<file path="src/rtl/matrix_pkg.sv">
// Shared constants, FSM state type and pixel-extraction helper for the
// 5x7 LED matrix scan controller.
package matrix_pkg;

  localparam int NUM_COLS = 5;
  localparam int NUM_ROWS = 7;
  localparam int FRAME_W  = 36;
  localparam int EN_BIT   = 0;
  localparam int COL_W    = 3;

  typedef enum logic [0:0] {
    BLANK = 1'b0,
    DRIVE = 1'b1
  } scan_state_e;

  // Pixel p sits at frame bit p+1; column c owns pixels 7c..7c+6, so its
  // rows are frame bits [7c+7 : 7c+1]. Bit 0 is the enable and is skipped.
  function automatic logic [NUM_ROWS-1:0] col_bits(
    input logic [FRAME_W-1:0] frame,
    input logic [COL_W-1:0]   c
  );
    logic [FRAME_W-1:0] shifted;
    shifted = frame >> (NUM_ROWS * int'(c) + 1);
    return shifted[NUM_ROWS-1:0];
  endfunction

endpackage

</file>
<file path="src/rtl/matrix_scan_controller_if.sv">
// Frame-transfer handshake between a frame source and the scan controller.
interface matrix_scan_controller_if;
  import matrix_pkg::*;

  logic [FRAME_W-1:0] frame_in;
  logic               frame_valid;
  logic               frame_ready;

  modport master (
    output frame_in,
    output frame_valid,
    input  frame_ready
  );

  modport slave (
    input  frame_in,
    input  frame_valid,
    output frame_ready
  );

endinterface

</file>
<file path="src/rtl/matrix_dwell_timer.sv">
// Loadable down-counter used to time both the blanking gap and the column
// dwell. o_done is high while the count sits at zero, i.e. during the last
// cycle of the interval that was loaded with (length - 1).
module matrix_dwell_timer #(
  parameter int                 CNT_W     = 2,
  parameter logic [CNT_W-1:0]   RESET_VAL = '0
) (
  input  logic             i_clk,
  input  logic             i_reset,
  input  logic             i_load,
  input  logic [CNT_W-1:0] i_load_val,
  output logic             o_done,
  output logic [CNT_W-1:0] o_count
);

  logic [CNT_W-1:0] r_count;

  // Reload on request, otherwise count down and park at zero.
  always_ff @(posedge i_clk) begin
    if (i_reset) begin
      r_count <= RESET_VAL;
    end else if (i_load) begin
      r_count <= i_load_val;
    end else if (r_count != {CNT_W{1'b0}}) begin
      r_count <= r_count - CNT_W'(1);
    end else begin
      r_count <= r_count;
    end
  end

  assign o_done  = (r_count == {CNT_W{1'b0}});
  assign o_count = r_count;

endmodule

</file>
<file path="src/rtl/matrix_scan_controller.sv">
// Column-multiplexed driver for a 5x7 active-low LED matrix. Frames arrive
// over a valid/ready handshake into a pending buffer and are promoted to the
// displayed buffer only at the end of a full sweep, so a frame never tears.
module matrix_scan_controller
  import matrix_pkg::*;
#(
  parameter int DWELL_CYCLES = 50000,
  parameter int BLANK_CYCLES = 8
) (
  input  logic                      i_clk,
  input  logic                      i_reset,
  matrix_scan_controller_if.slave   i_frame_if,
  output logic [NUM_ROWS-1:0]       o_row_n,
  output logic [NUM_COLS-1:0]       o_col_n,
  output logic [COL_W-1:0]          o_col_idx,
  output logic                      o_sweep_done
);

  localparam int MAX_CYC = (DWELL_CYCLES > BLANK_CYCLES) ? DWELL_CYCLES : BLANK_CYCLES;
  localparam int CNT_W   = (MAX_CYC > 1) ? $clog2(MAX_CYC) : 1;
  localparam logic [CNT_W-1:0] DWELL_LOAD = CNT_W'(DWELL_CYCLES - 1);
  localparam logic [CNT_W-1:0] BLANK_LOAD = CNT_W'(BLANK_CYCLES - 1);
  localparam logic [COL_W-1:0] LAST_COL   = COL_W'(NUM_COLS - 1);

  scan_state_e         r_state;
  scan_state_e         w_state_next;
  logic [COL_W-1:0]    r_col_idx;
  logic [COL_W-1:0]    w_col_next;
  logic                w_done;
  logic [CNT_W-1:0]    w_count;
  logic [CNT_W-1:0]    w_load_val;
  logic                w_next_last;
  logic                w_sweep_end;
  logic                w_xfer;
  logic [FRAME_W-1:0]  r_active;
  logic [FRAME_W-1:0]  r_pending;
  logic                r_pending_full;
  logic                r_frame_ready;
  logic [NUM_ROWS-1:0] w_row_n_next;
  logic [NUM_COLS-1:0] w_col_n_next;
  logic                w_sweep_next;
  logic [NUM_ROWS-1:0] r_row_n;
  logic [NUM_COLS-1:0] r_col_n;
  logic                r_sweep_done;

  // Every state change reloads the timer with the length of the new state.
  assign w_load_val = (w_state_next == DRIVE) ? DWELL_LOAD : BLANK_LOAD;

  matrix_dwell_timer #(
    .CNT_W     (CNT_W),
    .RESET_VAL (BLANK_LOAD)
  ) u_timer (
    .i_clk      (i_clk),
    .i_reset    (i_reset),
    .i_load     (w_done),
    .i_load_val (w_load_val),
    .o_done     (w_done),
    .o_count    (w_count)
  );

  // The upcoming cycle is the last of its interval either because a freshly
  // loaded interval is one cycle long or because the running count is at 1.
  assign w_next_last = w_done ? (w_load_val == {CNT_W{1'b0}}) : (w_count == CNT_W'(1));
  assign w_sweep_end = (r_state == DRIVE) && w_done && (r_col_idx == LAST_COL);
  assign w_xfer      = i_frame_if.frame_valid && r_frame_ready;

  // FSM state and column index register.
  always_ff @(posedge i_clk) begin
    if (i_reset) begin
      r_state   <= BLANK;
      r_col_idx <= {COL_W{1'b0}};
    end else begin
      r_state   <= w_state_next;
      r_col_idx <= w_col_next;
    end
  end

  // Next state: BLANK -> DRIVE on the same column, DRIVE -> BLANK advancing the column.
  always_comb begin
    w_state_next = r_state;
    w_col_next   = r_col_idx;
    case (r_state)
      BLANK: begin
        if (w_done) begin
          w_state_next = DRIVE;
        end else begin
          w_state_next = BLANK;
        end
      end
      DRIVE: begin
        if (w_done) begin
          w_state_next = BLANK;
          w_col_next   = (r_col_idx == LAST_COL) ? {COL_W{1'b0}} : (r_col_idx + COL_W'(1));
        end else begin
          w_state_next = DRIVE;
        end
      end
      default: begin
        w_state_next = BLANK;
        w_col_next   = {COL_W{1'b0}};
      end
    endcase
  end

  // Output decode for the coming cycle; drive only a DRIVE column of an enabled frame.
  always_comb begin
    w_row_n_next = {NUM_ROWS{1'b1}};
    w_col_n_next = {NUM_COLS{1'b1}};
    if ((w_state_next == DRIVE) && r_active[EN_BIT]) begin
      w_row_n_next = ~col_bits(r_active, w_col_next);
      w_col_n_next = ~(NUM_COLS'(1) << w_col_next);
    end else begin
      w_row_n_next = {NUM_ROWS{1'b1}};
      w_col_n_next = {NUM_COLS{1'b1}};
    end
    w_sweep_next = (w_state_next == DRIVE) && (w_col_next == LAST_COL) && w_next_last;
  end

  // Registered display outputs so they change on the same edge as the FSM.
  always_ff @(posedge i_clk) begin
    if (i_reset) begin
      r_row_n      <= {NUM_ROWS{1'b1}};
      r_col_n      <= {NUM_COLS{1'b1}};
      r_sweep_done <= 1'b0;
    end else begin
      r_row_n      <= w_row_n_next;
      r_col_n      <= w_col_n_next;
      r_sweep_done <= w_sweep_next;
    end
  end

  // Double buffer: accept into pending, promote to active only at sweep end.
  // A swap needs pending full while a transfer needs it empty, so they never collide.
  always_ff @(posedge i_clk) begin
    if (i_reset) begin
      r_active       <= {FRAME_W{1'b0}};
      r_pending      <= {FRAME_W{1'b0}};
      r_pending_full <= 1'b0;
      r_frame_ready  <= 1'b1;
    end else if (w_sweep_end && r_pending_full) begin
      r_active       <= r_pending;
      r_pending_full <= 1'b0;
      r_frame_ready  <= 1'b1;
    end else if (w_xfer) begin
      r_pending      <= i_frame_if.frame_in;
      r_pending_full <= 1'b1;
      r_frame_ready  <= 1'b0;
    end else begin
      r_pending_full <= r_pending_full;
      r_frame_ready  <= r_frame_ready;
    end
  end

  assign i_frame_if.frame_ready = r_frame_ready;
  assign o_row_n      = r_row_n;
  assign o_col_n      = r_col_n;
  assign o_col_idx    = r_col_idx;
  assign o_sweep_done = r_sweep_done;

endmodule

</file>
<file path="src/flat_wrapper.sv">
// flat-port wrapper written by rule: the top's interface ports become plain ports
module matrix_scan_controller_flat import matrix_pkg::*;
#(
  parameter int DWELL_CYCLES = 50000,
  parameter int BLANK_CYCLES = 8
)
  (i_clk, i_reset, o_row_n, o_col_n, o_col_idx, o_sweep_done, i_frame_if_frame_in, i_frame_if_frame_valid, i_frame_if_frame_ready);
  matrix_scan_controller_if i_frame_if_i ();
  input  logic i_clk;
  input  logic i_reset;
  output logic [NUM_ROWS-1:0] o_row_n;
  output logic [NUM_COLS-1:0] o_col_n;
  output logic [COL_W-1:0] o_col_idx;
  output logic o_sweep_done;
  input wire logic [$bits(i_frame_if_i.frame_in)-1:0] i_frame_if_frame_in;
  input wire logic [$bits(i_frame_if_i.frame_valid)-1:0] i_frame_if_frame_valid;
  output wire logic [$bits(i_frame_if_i.frame_ready)-1:0] i_frame_if_frame_ready;
  assign i_frame_if_i.frame_in = i_frame_if_frame_in;
  assign i_frame_if_i.frame_valid = i_frame_if_frame_valid;
  assign i_frame_if_frame_ready = i_frame_if_i.frame_ready;
  matrix_scan_controller #(.DWELL_CYCLES(DWELL_CYCLES), .BLANK_CYCLES(BLANK_CYCLES)) u_core (.i_clk(i_clk), .i_reset(i_reset), .i_frame_if(i_frame_if_i), .o_row_n(o_row_n), .o_col_n(o_col_n), .o_col_idx(o_col_idx), .o_sweep_done(o_sweep_done));
endmodule
</file>
<file path="config.mk">
export PLATFORM = asap7
export DESIGN_NAME = matrix_scan_controller_flat
export DESIGN_NICKNAME = d
export VERILOG_FILES = /design/src/rtl/matrix_pkg.sv /design/src/rtl/matrix_scan_controller_if.sv /design/src/rtl/matrix_dwell_timer.sv /design/src/rtl/matrix_scan_controller.sv /design/src/flat_wrapper.sv
export SDC_FILE = /design/constraint.sdc
export NUM_CORES = 1
export LEC_CHECK = 0
export BUFFER_PORTS_ARGS = -buffer_cell BUFx2_ASAP7_75t_R
export CAP_MARGIN = 15
export CELL_PAD_IN_SITES_DETAIL_PLACEMENT = 0
export CELL_PAD_IN_SITES_GLOBAL_PLACEMENT = 2
export CORE_UTILIZATION = 40
export CORNER = WC
export CTS_BUF_LIST = BUFx8_ASAP7_75t_R
export DETAILED_ROUTE_END_ITERATION = 8
export GPL_TIMING_DRIVEN = 1
export PLACE_DENSITY = 0.89
export SETUP_SLACK_MARGIN = 40.0
export SYNTH_ARGS = -nofsm -noshare
export SYNTH_HDL_FRONTEND = slang
export SYNTH_SLANG_ARGS = --single-unit
</file>
<file path="constraint.sdc">
# times in ps, capacitances in fF
create_clock -name i_clk -period 690 [get_ports i_clk]
set_input_delay 69 -clock i_clk [delete_from_list [all_inputs] [get_ports i_clk]]
set_output_delay 69 -clock i_clk [all_outputs]
set_load 0.5 [all_outputs]
</file>
<file path="asap7_excerpts/config.mk">
# From asap7/config.mk (excerpt)
# The design's config.mk overrides what is set with ?=.
export DONT_USE_CELLS          = *x1p*_ASAP7* *xp*_ASAP7*
export DONT_USE_CELLS          += SDF* ICG*
export PLACE_DENSITY ?= 0.60
export MIN_ROUTING_LAYER       ?= M2
export MIN_CLK_ROUTING_LAYER   ?= M4
export MAX_ROUTING_LAYER       ?= M7
</file>
<file path="asap7_excerpts/tech.lef">
# From asap7/lef/asap7_tech_1x_201209.lef (excerpt)
LAYER M1
  TYPE ROUTING ;
  DIRECTION VERTICAL ;
  PITCH 0.036 ;
  WIDTH 0.018 ;
END M1
LAYER M2
  TYPE ROUTING ;
  DIRECTION HORIZONTAL ;
  WIDTH 0.018 ;
  PITCH 0.045 0.036 ;
END M2
LAYER M3
  TYPE ROUTING ;
  DIRECTION VERTICAL ;
  PITCH 0.036 ;
  WIDTH 0.018 ;
END M3
LAYER M4
  TYPE ROUTING ;
  DIRECTION HORIZONTAL ;
  PITCH 0.048 ;
  WIDTH 0.024 ;
END M4
LAYER M5
  TYPE ROUTING ;
  DIRECTION VERTICAL ;
  PITCH 0.048 ;
  WIDTH 0.024 ;
END M5
LAYER M6
  TYPE ROUTING ;
  DIRECTION HORIZONTAL ;
  PITCH 0.064 ;
  WIDTH 0.032 ;
END M6
LAYER M7
  TYPE ROUTING ;
  DIRECTION VERTICAL ;
  PITCH 0.064 ;
  WIDTH 0.032 ;
  TYPE ROUTING ;
  DIRECTION VERTICAL ;
END M7
# From asap7/lef/asap7sc7p5t_28_R_1x_220121a.lef (excerpt)
SITE asap7sc7p5t
  CLASS CORE ;
  SIZE 0.054 BY 0.270 ;
END asap7sc7p5t
</file>
<file path="asap7_excerpts/setRC.tcl">
# From asap7/setRC.tcl (excerpt)
# Resistance in kohm and capacitance in fF, per um of wire. Final timing uses extracted values instead.
set_layer_rc -layer M2 -resistance 4.62311E-02 -capacitance 1.84542E-01
set_layer_rc -layer M3 -resistance 3.63251E-02 -capacitance 1.53955E-01
set_layer_rc -layer M4 -resistance 2.03083E-02 -capacitance 1.89434E-01
set_layer_rc -layer M5 -resistance 1.93005E-02 -capacitance 1.71593E-01
set_layer_rc -layer M6 -resistance 1.18619E-02 -capacitance 1.76146E-01
set_layer_rc -layer M7 -resistance 1.25311E-02 -capacitance 1.47030E-01
set_wire_rc -signal -resistance 3.23151E-02 -capacitance 1.73323E-01
set_wire_rc -clock -resistance 5.13971E-02 -capacitance 1.44549E-01
</file>
<file path="asap7_excerpts/cells.lib">
/* Excerpt of the cell library that the flow read, with its values unchanged. Cells: for some kinds
   of gate, the type with the most instances after synthesis of the first run. It also covers part
   of the worst setup path after layout of the first run. Some of that path's arcs have their delay
   table, in full. Of an arc's conditions, only those that set its delay on the path are kept. Units
   and nominal conditions, the same in each file, are given once. Everything else is left out. */
/* asap7/lib/NLDM/asap7sc7p5t_AO_RVT_SS_nldm_211120.lib.gz */
library (asap7sc7p5t_AO_RVT_SS_nldm_211120) {
  delay_model : table_lookup;
  capacitive_load_unit (1,ff);
  leakage_power_unit : "1pW";
  time_unit : "1ps";
  voltage_unit : "1V";
  input_threshold_pct_fall : 50;
  input_threshold_pct_rise : 50;
  nom_temperature : 100;
  nom_voltage : 0.63;
  output_threshold_pct_fall : 50;
  output_threshold_pct_rise : 50;
  slew_lower_threshold_pct_fall : 10;
  slew_lower_threshold_pct_rise : 10;
  slew_upper_threshold_pct_fall : 90;
  slew_upper_threshold_pct_rise : 90;
  operating_conditions (PVT_0P63V_100C) {
    process : 1;
    temperature : 100;
    voltage : 0.63;
  }
  lu_table_template (delay_template_7x7_x1) {
    variable_1 : input_net_transition;
    variable_2 : total_output_net_capacitance;
  }
  cell (AO221x1_ASAP7_75t_R) {
    area : 0.1458;
    pin (Y) {
      direction : output;
      function : "(A1 * A2) + (B1 * B2) + (C)";
      timing () {
        related_pin : "B1";
        timing_sense : positive_unate;
        timing_type : combinational;
        when : "(A1 * !A2 * B2 * !C)";
        cell_fall (delay_template_7x7_x1) {
          index_1 ("5, 10, 20, 40, 80, 160, 320");
          index_2 ("0.72, 1.44, 2.88, 5.76, 11.52, 23.04, 46.08");
          values ( \
            "41.4094, 46.9065, 55.9303, 71.4213, 100.04, 155.982, 267.415", \
            "42.4893, 47.9806, 56.9991, 72.4971, 101.097, 157.059, 268.493", \
            "44.7449, 50.2475, 59.2692, 74.7692, 103.396, 159.344, 270.785", \
            "50.1474, 55.6475, 64.7587, 80.2289, 108.878, 164.827, 276.27", \
            "59.4056, 65.0639, 74.3334, 89.9099, 118.389, 174.314, 285.743", \
            "71.6571, 77.539, 87.0178, 102.804, 132.058, 188.378, 299.772", \
            "87.3693, 93.753, 103.491, 119.714, 149.128, 205.678, 318.053" \
          );
        }
      }
    }
    pin (A1) {
      direction : input;
      capacitance : 0.437155;
    }
    pin (A2) {
      direction : input;
      capacitance : 0.404668;
    }
    pin (B1) {
      direction : input;
      capacitance : 0.483656;
    }
    pin (B2) {
      direction : input;
      capacitance : 0.451061;
    }
    pin (C) {
      direction : input;
      capacitance : 0.447895;
    }
  }
}
/* asap7/lib/NLDM/asap7sc7p5t_INVBUF_RVT_SS_nldm_220122.lib.gz */
library (asap7sc7p5t_INVBUF_RVT_SS_nldm_211120) {
  cell (BUFx2_ASAP7_75t_R) {
    area : 0.0729;
    leakage_power () {
      value : 1885.9;
    }
    pin (Y) {
      direction : output;
      function : "A";
    }
    pin (A) {
      direction : input;
      capacitance : 0.5065;
    }
  }
}
/* asap7/lib/NLDM/asap7sc7p5t_OA_RVT_SS_nldm_211120.lib.gz */
library (asap7sc7p5t_OA_RVT_SS_nldm_211120) {
  cell (OA211x2_ASAP7_75t_R) {
    area : 0.11664;
    leakage_power () {
      value : 2244.72;
    }
    pin (Y) {
      direction : output;
      function : "(A1 * B * C) + (A2 * B * C)";
    }
    pin (A1) {
      direction : input;
      capacitance : 0.452518;
    }
    pin (A2) {
      direction : input;
      capacitance : 0.481403;
    }
    pin (B) {
      direction : input;
      capacitance : 0.364942;
    }
    pin (C) {
      direction : input;
      capacitance : 0.375156;
    }
  }
}
/* asap7/lib/NLDM/asap7sc7p5t_SEQ_RVT_SS_nldm_220123.lib */
library (asap7sc7p5t_SEQ_RVT_SS_nldm_220123) {
  cell (DFFHQNx1_ASAP7_75t_R) {
    area : 0.2916;
    leakage_power () {
      value : 3148.24;
    }
    pin (QN) {
      direction : output;
      function : "IQN";
    }
    pin (CLK) {
      direction : input;
      capacitance : 0.446638;
    }
    pin (D) {
      direction : input;
      capacitance : 0.524726;
    }
    ff (IQN,IQNN) {
      clocked_on : "CLK";
      next_state : "!D";
    }
  }
}
/* asap7/lib/NLDM/asap7sc7p5t_SIMPLE_RVT_SS_nldm_211120.lib.gz */
library (asap7sc7p5t_SIMPLE_RVT_SS_nldm_211120) {
  lu_table_template (delay_template_7x7_x1) {
    variable_1 : input_net_transition;
    variable_2 : total_output_net_capacitance;
  }
  cell (AND4x1_ASAP7_75t_R) {
    area : 0.10206;
    pin (Y) {
      direction : output;
      function : "(A * B * C * D)";
      timing () {
        related_pin : "A";
        timing_sense : positive_unate;
        timing_type : combinational;
        cell_rise (delay_template_7x7_x1) {
          index_1 ("5, 10, 20, 40, 80, 160, 320");
          index_2 ("0.72, 1.44, 2.88, 5.76, 11.52, 23.04, 46.08");
          values ( \
            "39.1827, 45.6972, 56.7521, 76.3019, 113.617, 187.394, 334.621", \
            "40.2212, 46.7125, 57.6849, 77.281, 114.573, 188.429, 335.688", \
            "42.5681, 49.0651, 60.0527, 79.6205, 116.932, 190.724, 337.971", \
            "48.3751, 54.798, 65.6762, 85.3369, 122.654, 196.459, 343.713", \
            "58.105, 64.7437, 75.8849, 95.6346, 132.991, 206.779, 354.038", \
            "72.2912, 79.0489, 90.3428, 110.187, 148.354, 222.129, 369.276", \
            "93.3918, 100.515, 112.185, 132.275, 170.08, 244.746, 392.449" \
          );
        }
      }
    }
    pin (A) {
      direction : input;
      capacitance : 0.553061;
    }
    pin (B) {
      direction : input;
      capacitance : 0.510941;
    }
    pin (C) {
      direction : input;
      capacitance : 0.507309;
    }
    pin (D) {
      direction : input;
      capacitance : 0.526481;
    }
  }
  cell (NAND2x1_ASAP7_75t_R) {
    area : 0.08748;
    leakage_power () {
      value : 1019.9;
    }
    pin (Y) {
      direction : output;
      function : "(!A) + (!B)";
    }
    pin (A) {
      direction : input;
      capacitance : 0.924899;
    }
    pin (B) {
      direction : input;
      capacitance : 0.924444;
    }
  }
}
</file>
The excerpt's cells in the synthesized netlist of the first run
instances and area
  cell type         count  total area (µm²)
  BUFx2             125    9.112
  DFFHQNx1          107    31.201
  NAND2x1           92     8.048
  OA211x2           90     10.498
  AO221x1           10     1.458
  AND4x1            7      0.714
  other types (26)  309    29.612
  all cells         740    90.644

Slew, load and delay along the final worst setup path of the first run
Loads are pin plus wire capacitance. Wire resistance can move a delay away from a plain table lookup.

launch
  path kind = reg-to-reg
  clock arrival at the launching flip-flop = 79.8 ps

arc by arc
  cell type  pins       transitions   input wire delay (ps)  input slew (ps)  load (fF)  cell delay (ps)  output arrival (ps)
  DFFHQNx1   CLK to QN  rise to rise  0.0                    30.4             2.97       98.7             178.4
  AND4x1     A to Y     rise to rise  0.2                    60.6             2.80       70.1             248.8
  AND4x2     C to Y     rise to rise  0.5                    53.0             4.74       76.1             325.3
  AND3x1     B to Y     rise to rise  0.6                    51.5             2.18       55.4             381.4
  NOR2x1     B to Y     rise to fall  0.2                    42.2             3.19       35.9             417.5
  BUFx6f     A to Y     fall to fall  0.5                    47.5             19.30      50.0             468.0
  AO221x1    B1 to Y    fall to fall  7.2                    49.7             0.49       50.6             525.8
  OA211x2    B to Y     fall to fall  0.0                    17.6             0.92       54.6             580.4
  AO211x2    B to Y     fall to fall  0.0                    21.5             0.46       36.1             616.6
  OA211x2    B to Y     fall to fall  0.0                    12.5             0.62       51.6             668.2
  OR3x1      B to Y     fall to fall  0.0                    20.1             0.82       46.3             714.6

at the end point
  arrival time = 714.7 ps
  required time = 763.7 ps
  path slack = 49.0 ps

==> results of run 1 <==
layout make-up:
| type | count | area (um^2) | area share, % |
|---|---|---|---|
| clock buffers | 10 | 1.750 | 1.868 |
| multi-input cells | 443 | 47.49 | 50.69 |
| inverters | 65 | 2.858 | 3.051 |
| clock inverters | 4 | 0.3499 | 0.3735 |
| flip-flops and latches | 107 | 31.20 | 33.31 |
| well taps | 110 | 3.208 | 3.424 |
| repair buffers | 88 | 6.823 | 7.284 |
through the flow:
stage	total power (uW)	hold slack [ps]	instances	setup slack [ps]	cell area [um^2]
2_1_floorplan	177.5	94.30	740	66.47	90.64
3_3_place_gp	178.0	96.88	805	60.30	90.92
3_5_place_dp	178.3	97.67	805	48.91	90.92
4_1_cts	263.0	25.91	819	42.72	93.02
5_1_grt	267.8	26.79	827	36.29	93.68
6_report	261.4	26.31	827	48.99	93.68
worst max-delay path: stages, from the launching register on:
cell and delay, ps:
DFFHQNx1 99, AND4x1 70, AND4x2 76, AND3x1 55, NOR2x1 36, BUFx6f 50
AO221x1 51, OA211x2 55, AO211x2 36, OA211x2 52, OR3x1 46
layer usage:
layer	vias up	GRT usage (%)	routed length [um]
M1	2424	-	-
M2	3164	17.26	731
M3	208	13.32	775
M4	33	2.027	108
M5	0	1.617	30
M6	0	0	0
M7	-	0	0
how the worst max path moves through the flow:
| stage | start | endpoint | slack, ps |
|---|---|---|---|
| 3_3_place_gp | u_core.u_timer.o_count[1] | u_core.o_row_n[2] | 60 |
| 3_5_place_dp | u_core.u_timer.o_count[4] | u_core.o_row_n[4] | 49 |
| 2_1_floorplan | u_core.u_timer.o_count[4] | u_core.o_row_n[0] | 66 |
| 6_report | u_core.u_timer.o_count[8] | u_core.o_row_n[4] | 49 |
| 4_1_cts | u_core.u_timer.o_count[4] | u_core.o_row_n[4] | 43 |
| 5_1_grt | u_core.u_timer.o_count[8] | u_core.o_row_n[4] | 36 |
power by group through the flow:
stage | combinational (uW) | sequential (uW) | clock, uW
floorplan | 18.7 | 159 | 0
global placement | 19.0 | 159 | 0
detailed placement | 19.2 | 159 | 0
CTS | 19.3 | 154 | 89.7
global route | 20.4 | 154 | 93.3
finish | 19.2 | 154 | 88.3
what timing repair did:
action / CTS / global route
gates resized for setup: 0 / 3
endpoints found under the setup margin: 0 / 6
setup buffers: 0 / 8
sequential cells by signal (all words and copies together), names as in the netlist:
signal                         flops
u_core.i_frame_if.frame_ready      1
u_core.r_pending                  36
u_core.o_sweep_done                1
u_core.r_pending_full              1
u_core.o_col_idx                   3
u_core.o_col_n                     5
u_core.r_active                   36
u_core.o_row_n                     7
u_core.r_state                     1
u_core.u_timer.o_count            16
logic make-up (layout without fill, tap and decap cells):
group	after synthesis	in the layout	synth area share (%)
XOR/XNOR	14	14	2.477
buffers and inverters	190	167	13.19
AO/OA/AOI/OAI	214	214	28.44
flip-flops	107	107	34.42
AND/OR/NAND/NOR	215	215	21.47
cells in the final DEF (no fill, tap or decap), drive strengths merged, types with 12 or more instances in the layout:
cell type,netlist,final
AND2,37,37
AND3,26,26
AO21,25,25
AOI21,16,16
AOI211,16,16
BUF,125,98
DFFHQN,107,107
INV,65,69
NAND2,92,92
OA21,36,36
OA211,90,90
OR3,23,23
XNOR2,12,12
==> results.sh, run 1 <==
export IMPL_rsz0062_at_grt="true"
export IMPL_hold_path_class="in -> reg"
export IMPL_p_leak_uw=1.324
export IMPL_yosys_register_bits=107
export IMPL_tightest_slew_ps=230.1
export IMPL_hold_end="u_core.u_timer.o_count[15]"
export IMPL_period_minus_slack_ps=641.0
export IMPL_cap_violations=0
export IMPL_die_x_um=17.05
export IMPL_fin_crit_sh_pct=92.90
export IMPL_drc=0
export IMPL_rows=55
export IMPL_cts_sinks=107
export IMPL_synth_ff_type="DFFHQNx1"
export IMPL_p_per_area_nw_per_um2=2790
export IMPL_fp_dieH_um=17.05
export IMPL_routedWlPerCell_um=1.990
export IMPL_crit_arrival_ps=715
export IMPL_hold_start="i_reset"
export IMPL_grt_total_usage_pct=7.013
export IMPL_r2r_cells=10
export IMPL_via_per_inst=7.048
export IMPL_yosysTopAreaCellShare_pct=34.42
export IMPL_ys_warn_count=1
export IMPL_final_hold_violation_count=0
export IMPL_ys_types=32
export IMPL_maxSlewViolCount=0
export IMPL_drive_gt1_share_pct=41.98
export IMPL_fillers=1108
export IMPL_pwr_share_comb_pct=7.4
export IMPL_power_frac_clock_pct=33.8
export IMPL_synth_cells=740
export IMPL_fmax_mhz=1560
export IMPL_syn_nets=779
export IMPL_clockBufferDepth=2
export IMPL_synth_avg_cell_area_um2=0.1225
export IMPL_dr_pass1_iters=4
export IMPL_core_um2=222.9
export IMPL_hold_path_depth=2
export IMPL_io_pins=56
export IMPL_ys_top_cells_by_count="125 x BUFx2, 107 x DFFHQNx1, 92 x NAND2x1"
export IMPL_seq_area_frac_synth_pct=34.42
export IMPL_vdd_drop_max_v=0.001052
export IMPL_area_growth_synth_to_final_pct=3.346
export IMPL_synthArstFlopShare_pct=0
export IMPL_yosysMostFrequentCell="BUFx2"
export IMPL_portBuffers=55
export IMPL_r2r_start="u_core.u_timer.o_count[8]"
export IMPL_worstSetupStartpointType="register"
export IMPL_die_area_um2=290.8
export IMPL_grt_pass1_wl_um=2677
export IMPL_drt_wl_total_um=1646
export IMPL_power_switching_share_pct=22.54
export IMPL_antenna_cells=0
export IMPL_synth_largest_area_cell="DFFHQNx1"
export IMPL_drt_first_iter_violations=150
export IMPL_critPathCaptureType="register"
export IMPL_drtAntennaViolNets=0
export IMPL_synthTopCellsByArea="DFFHQNx1 34%, OA211x2 12%, BUFx2 10%"
export IMPL_crit_type="reg -> reg"
export IMPL_power_frac_seq_pct=58.9
export IMPL_critical_path_required_ps=764
export IMPL_crit_fanout=26
export IMPL_via_count=5829
export IMPL_fin_nets=753
export IMPL_grt_max_degree=75
export IMPL_slew_headroom_pct=28.10
export IMPL_internal_power_uw=201.1
export IMPL_grt_pass1_vias=5504
export IMPL_ctsHoldBuffers=0
export IMPL_rrSetupSlack_ps=49
export IMPL_initial_core_util_pct=40.66
export IMPL_h_tree_depth=3
export IMPL_cts_inserted_buffers=9
export IMPL_setup_violations_final=0
export IMPL_gp_congestion=0.5709
export IMPL_status="finished, final reports clean"
export IMPL_clk_pin_slew_ps=31
export IMPL_synth_cell_area_um2=90.64
export IMPL_grt_ovfl_total=0
export IMPL_cts_tree="done"
export IMPL_clockRootBuffer="BUFx8"
export IMPL_finalSetupTns_ps=0
export IMPL_hpwl_um=1248
export IMPL_clock_latency_ps=80
export IMPL_p_sw_uw=58.91
export IMPL_finalCoreUtilization_pct=42.02
export IMPL_rr_endpoint="u_core.o_row_n[4]"
export IMPL_finClkSkew_ps=6.498
No activity file was read; power rests on OpenSTA's default activity.
==> run 2: changes to the inputs <==
REMOVE_ABC_BUFFERS = 1   (was not set)
==> results.sh, run 2 (same netlist as run 1, synthesis figures left out) <==
export IMPL_status="finished, final reports clean"
export IMPL_tightest_slew_ps=256.2
export IMPL_h_tree_depth=3
export IMPL_critPathCaptureType="register"
export IMPL_fillers=1156
export IMPL_die_x_um=17.05
export IMPL_drt_first_iter_violations=187
export IMPL_die_area_um2=290.8
export IMPL_cts_tree="done"
export IMPL_path_cells="AND4x2, AND4x2, AND3x1, NOR2x1, BUFx6f, XNOR2x2, OA211x2, AO21x1, OA21x2, OR3x1"
export IMPL_final_hold_violation_count=0
export IMPL_p_per_area_nw_per_um2=2839
export IMPL_cpMostUsedCell="AND4x2"
export IMPL_vdd_drop_max_v=0.001489
export IMPL_fmax_mhz=1573
export IMPL_place_area_um2=90.73
export IMPL_clk_pin_slew_ps=33
export IMPL_drc=0
export IMPL_power_switching_share_pct=25.22
export IMPL_maxSlewViolCount=0
export IMPL_rsz0062_at_grt="false"
export IMPL_power_frac_clock_pct=36.1
export IMPL_critical_path_top_delay_family="simple AND/OR/NAND/NOR gates"
export IMPL_cap_violations=0
export IMPL_drt_wl_total_um=1686
export IMPL_cts_inserted_buffers=9
export IMPL_setup_slack_ps=54.19
export IMPL_cpMaxStageDelayCell="DFFHQNx1"
export IMPL_place_inst=802
export IMPL_dr_wl_m4_um=127
export IMPL_fp_dieH_um=17.05
export IMPL_grt_max_degree=75
export IMPL_pwr_share_comb_pct=7.2
export IMPL_wl_m2_um=708
export IMPL_via_per_inst=7.200
export IMPL_stdcell_area_um2=95.48
export IMPL_core_um2=222.9
export IMPL_crit_arrival_ps=714
export IMPL_p_sw_uw=68.36
export IMPL_p_leak_uw=1.359
export IMPL_drive_gt1_share_pct=43.19
export IMPL_hpwl_um=1219
export IMPL_crit_fanout=29
export IMPL_mostFrequentLayoutCells="107 x DFFHQNx1, 92 x NAND2x1, 90 x OA211x2"
export IMPL_cts_sinks=107
export IMPL_drtAntennaViolNets=0
export IMPL_period_minus_slack_ps=635.8
export IMPL_ctsHoldBuffers=0
export IMPL_clockBufferDepth=2
export IMPL_fin_cells=837
export IMPL_via_count=6026
export IMPL_hold_path_class="in -> reg"
export IMPL_critical_path_required_ps=768
export IMPL_cp_num_buf_inv=1
export IMPL_clock_latency_ps=83
export IMPL_gp_congestion=0.5645
export IMPL_grt_pass1_vias=5600
export IMPL_internal_power_uw=201.4
export IMPL_clockRootBuffer="BUFx8"
export IMPL_critPathMaxStageDelay_ps=96
export IMPL_dr_pass1_iters=4
export IMPL_crit_type="reg -> reg"
export IMPL_initial_core_util_pct=40.66
export IMPL_slew_headroom_pct=19.95
export IMPL_routedWlPerCell_um=2.014
export IMPL_antenna_cells=0
export IMPL_portBuffers=55
export IMPL_mostFrequentLayoutCell="DFFHQNx1"
export IMPL_fin_crit_sh_pct=92.15
export IMPL_grt_ovfl_total=0
export IMPL_wl_m3_um=803
export IMPL_power_frac_seq_pct=56.6
export IMPL_finalCoreUtilization_pct=42.83
export IMPL_worstSetupStartpointType="register"
export IMPL_finClkSkew_ps=7.035
export IMPL_grt_total_usage_pct=7.202
export IMPL_area_growth_synth_to_final_pct=5.340
export IMPL_setup_violations_final=0
export IMPL_grt_pass1_wl_um=2712
export IMPL_place_ws_ps=32.10
export IMPL_io_pins=56
export IMPL_fin_nets=761
export IMPL_rows=55
## run 2: changes by cell type in the layout (fill, tap and decap cells not counted), moves of 2 or more
cell	delta
OR2x6	+2
OR2x2	-2
BUFx2	+6
CKINVDCx8	+2
## run 2: final cells by class
cell class,instances,area (um^2),area share [%]
clock buffer,9,1.575,1.649
timing repair buffer,96,7.552,7.910
multi-input combinational,443,47.69,49.95
sequential,107,31.20,32.68
tap,110,3.208,3.359
clock inverter,7,1.400,1.466
inverter,65,2.858,2.993
## run 2: final timing paths
kind	slack, ps	endpoint	depth (start not counted)	start
worst max-delay path	54	u_core.o_row_n[4]	10	u_core.u_timer.o_count[9]
worst min-delay path	20	u_core.u_timer.o_count[15]	2	i_reset
worst max register to register	54	u_core.o_row_n[4]	10	u_core.u_timer.o_count[9]
worst min register to register	98	u_core.u_timer.o_count[15]	2	u_core.u_timer.o_count[15]
## run 2: repair_timing
item / CTS / global route
endpoints found under the setup margin: 5 / 7
gates resized for setup: 1 / 8
setup buffers: 7 / 12
pin swaps: 0 / 2
## run 2: per-stage QoR
step           hold slack, ps  setup TNS [ps]  total power (uW)
3_3_place_gp            96.72               0             177.9
6_report                20.45               0             271.1
4_1_cts                 18.83               0             272.6
3_5_place_dp            97.22               0             178.2
5_1_grt                 17.87               0             278.4
2_1_floorplan           60.32          -27372             174.1
## run 2: power groups by stage
stage	combinational [uW]	sequential, uW	clock [uW]
2_1_floorplan	15.3	159	0
3_3_place_gp	18.7	159	0
3_5_place_dp	19.0	159	0
4_1_cts	19.4	154	99.5
5_1_grt	20.7	154	104
6_report	19.6	154	98.0
## run 2: worst reg2reg max path, stage by stage (launching register included)
cell	delay, ps
DFFHQNx1	96
AND4x2	68
AND4x2	72
AND3x1	59
NOR2x1	32
BUFx6f	48
XNOR2x2	77
OA211x2	66
AO21x1	34
OA21x2	36
OR3x1	44
## run 2: layer usage
metal  share of wire, %  global-route usage, %
M2                   42                  17.15
M3                   48                  13.95
M4                  7.5                  2.109
M5                  2.7                  1.901
M6                    0                      0
M7                    0                      0
==> run 3: changes to the inputs <==
clock period = 660 ps   (was 690 ps; I/O delays follow)
==> results.sh, run 3 (same netlist as run 1, synthesis figures left out) <==
export IMPL_status="finished, final reports clean"
export IMPL_mostFrequentLayoutCell="DFFHQNx1"
export IMPL_portBuffers=55
export IMPL_p_total_uw=276.4
export IMPL_cpMaxStageDelayCell="DFFHQNx1"
export IMPL_die_x_um=17.05
export IMPL_place_ws_ps=28.01
export IMPL_period_minus_slack_ps=614.3
export IMPL_tightest_slew_ps=234.6
export IMPL_p_per_area_nw_per_um2=2859
export IMPL_drtAntennaViolNets=0
export IMPL_gp_congestion=0.5605
export IMPL_hpwl_um=1245
export IMPL_r2r_start="u_core.u_timer.o_count[7]"
export IMPL_clk_pin_slew_ps=32
export IMPL_clock_latency_ps=82
export IMPL_crit_type="reg -> reg"
export IMPL_worstSetupStartpointType="register"
export IMPL_critical_path_required_ps=735
export IMPL_dr_pass1_iters=3
export IMPL_area_growth_synth_to_final_pct=6.675
export IMPL_fin_cells=857
export IMPL_routedWlPerCell_um=2.067
export IMPL_antenna_cells=0
export IMPL_core_um2=222.9
export IMPL_r2r_cells=11
export IMPL_via_count=6140
export IMPL_cap_violations=0
export IMPL_path_cells="AND4x2, AND4x2, AND3x2, NOR2x1, BUFx10, BUFx3, AO221x1, OA21x2, AO21x1, OA21x2, OR3x1"
export IMPL_initial_core_util_pct=40.66
export IMPL_crit_fanout=32
export IMPL_fmax_mhz=1628
export IMPL_maxSlewViolCount=0
export IMPL_cts_tree="done"
export IMPL_cts_sinks=107
export IMPL_mostFrequentLayoutCells="107 x DFFHQNx1, 97 x BUFx2, 92 x NAND2x1"
export IMPL_via_per_inst=7.165
export IMPL_drt_wl_total_um=1771
export IMPL_hold_path_depth=2
export IMPL_fin_nets=781
export IMPL_ctsHoldBuffers=0
export IMPL_dr_wl_m4_um=152
export IMPL_slew_headroom_pct=26.69
export IMPL_final_hold_violation_count=0
export IMPL_grt_max_degree=75
export IMPL_p_leak_uw=1.401
export IMPL_setup_violations_final=0
export IMPL_clockBufferDepth=2
export IMPL_grt_ovfl_total=0
export IMPL_wl_m3_um=834
export IMPL_io_pins=56
export IMPL_grt_total_usage_pct=7.369
export IMPL_setup_slack_ps=45.71
export IMPL_critPathCaptureType="register"
export IMPL_wl_m2_um=735
export IMPL_die_area_um2=290.8
export IMPL_hold_start="i_reset"
export IMPL_fin_crit_sh_pct=93.07
export IMPL_place_inst=811
export IMPL_hold_path_class="in -> reg"
export IMPL_rsz0062_at_grt="true"
export IMPL_grt_pass1_vias=5745
export IMPL_rows=55
export IMPL_critPathMaxStageDelay_ps=89
export IMPL_drt_first_iter_violations=152
export IMPL_crit_path_start="u_core.u_timer.o_count[7]"
export IMPL_cts_inserted_buffers=9
export IMPL_clockRootBuffer="BUFx8"
export IMPL_grt_pass1_wl_um=2783
export IMPL_drc=0
export IMPL_finClkSkew_ps=6.714
export IMPL_drive_gt1_share_pct=44.98
export IMPL_fp_dieH_um=17.05
export IMPL_h_tree_depth=3
export IMPL_vdd_drop_max_v=0.001171
export IMPL_crit_arrival_ps=689
## run 3: final timing paths
| path | endpoint | slack [ps] |
|---|---|---|
| hold / removal | u_core.u_timer.o_count[15] | 22 |
| setup reg to reg | u_core.o_row_n[4] | 46 |
| setup / recovery | u_core.o_row_n[4] | 46 |
| hold reg to reg | u_core.u_timer.o_count[15] | 99 |
## run 3: metal layers
metal	share of wire [%]	vias to the layer above	track usage, %
M4	8.6	45	2.178
M5	2.8	0	2.199
M7	0	-	0
M3	47	330	14.02
M1	-	2480	-
M2	42	3285	17.64
M6	0	0	0
## run 3: area by class of cell
class | count | area, um^2
clock buffer | 9 | 1.575
timing repair buffer | 113 | 8.908
fill | 1134 | 126.2
inverter | 65 | 2.872
clock inverter | 7 | 0.8311
tap | 110 | 3.208
multi-input combinational | 446 | 48.10
sequential | 107 | 31.20
## run 3: critical path, delay by kind of cell, from the launching register on
family	cells	cell delay [ps]
AOI/OAI and AO/OA	4	147
buffers and inverters	2	96
DFF	1	89
and+or+nand+nor	5	261
## run 3: metrics by stage
step	setup TNS, ps	hold slack [ps]	util, %	instance area [um^2]
final	0	22.27	43.37	96.69
after global routing	0	19.97	43.37	96.69
after CTS	0	20.86	42.40	94.52
after detailed placement	0	98.36	40.98	91.36
after global placement	0	96.76	40.98	91.36
after floorplan	-29862	57.32	-	81.53
## run 3: where the power goes
group | leakage, uW | internal (uW) | total, uW | switching, uW
Clock | 0.0397 | 41.0 | 95.5 | 54.5
Sequential | 0.292 | 157 | 161 | 3.70
Combinational | 1.07 | 10.9 | 20.5 | 8.56
Total | 1.40 | 208 | 276 | 66.7
## run 3: timing repair
action / CTS / global route
pin swaps: 2 / 10
setup buffers: 9 / 18
gates resized for setup: 3 / 15
gates cloned: 0 / 3
endpoints found under the setup margin: 7 / 7
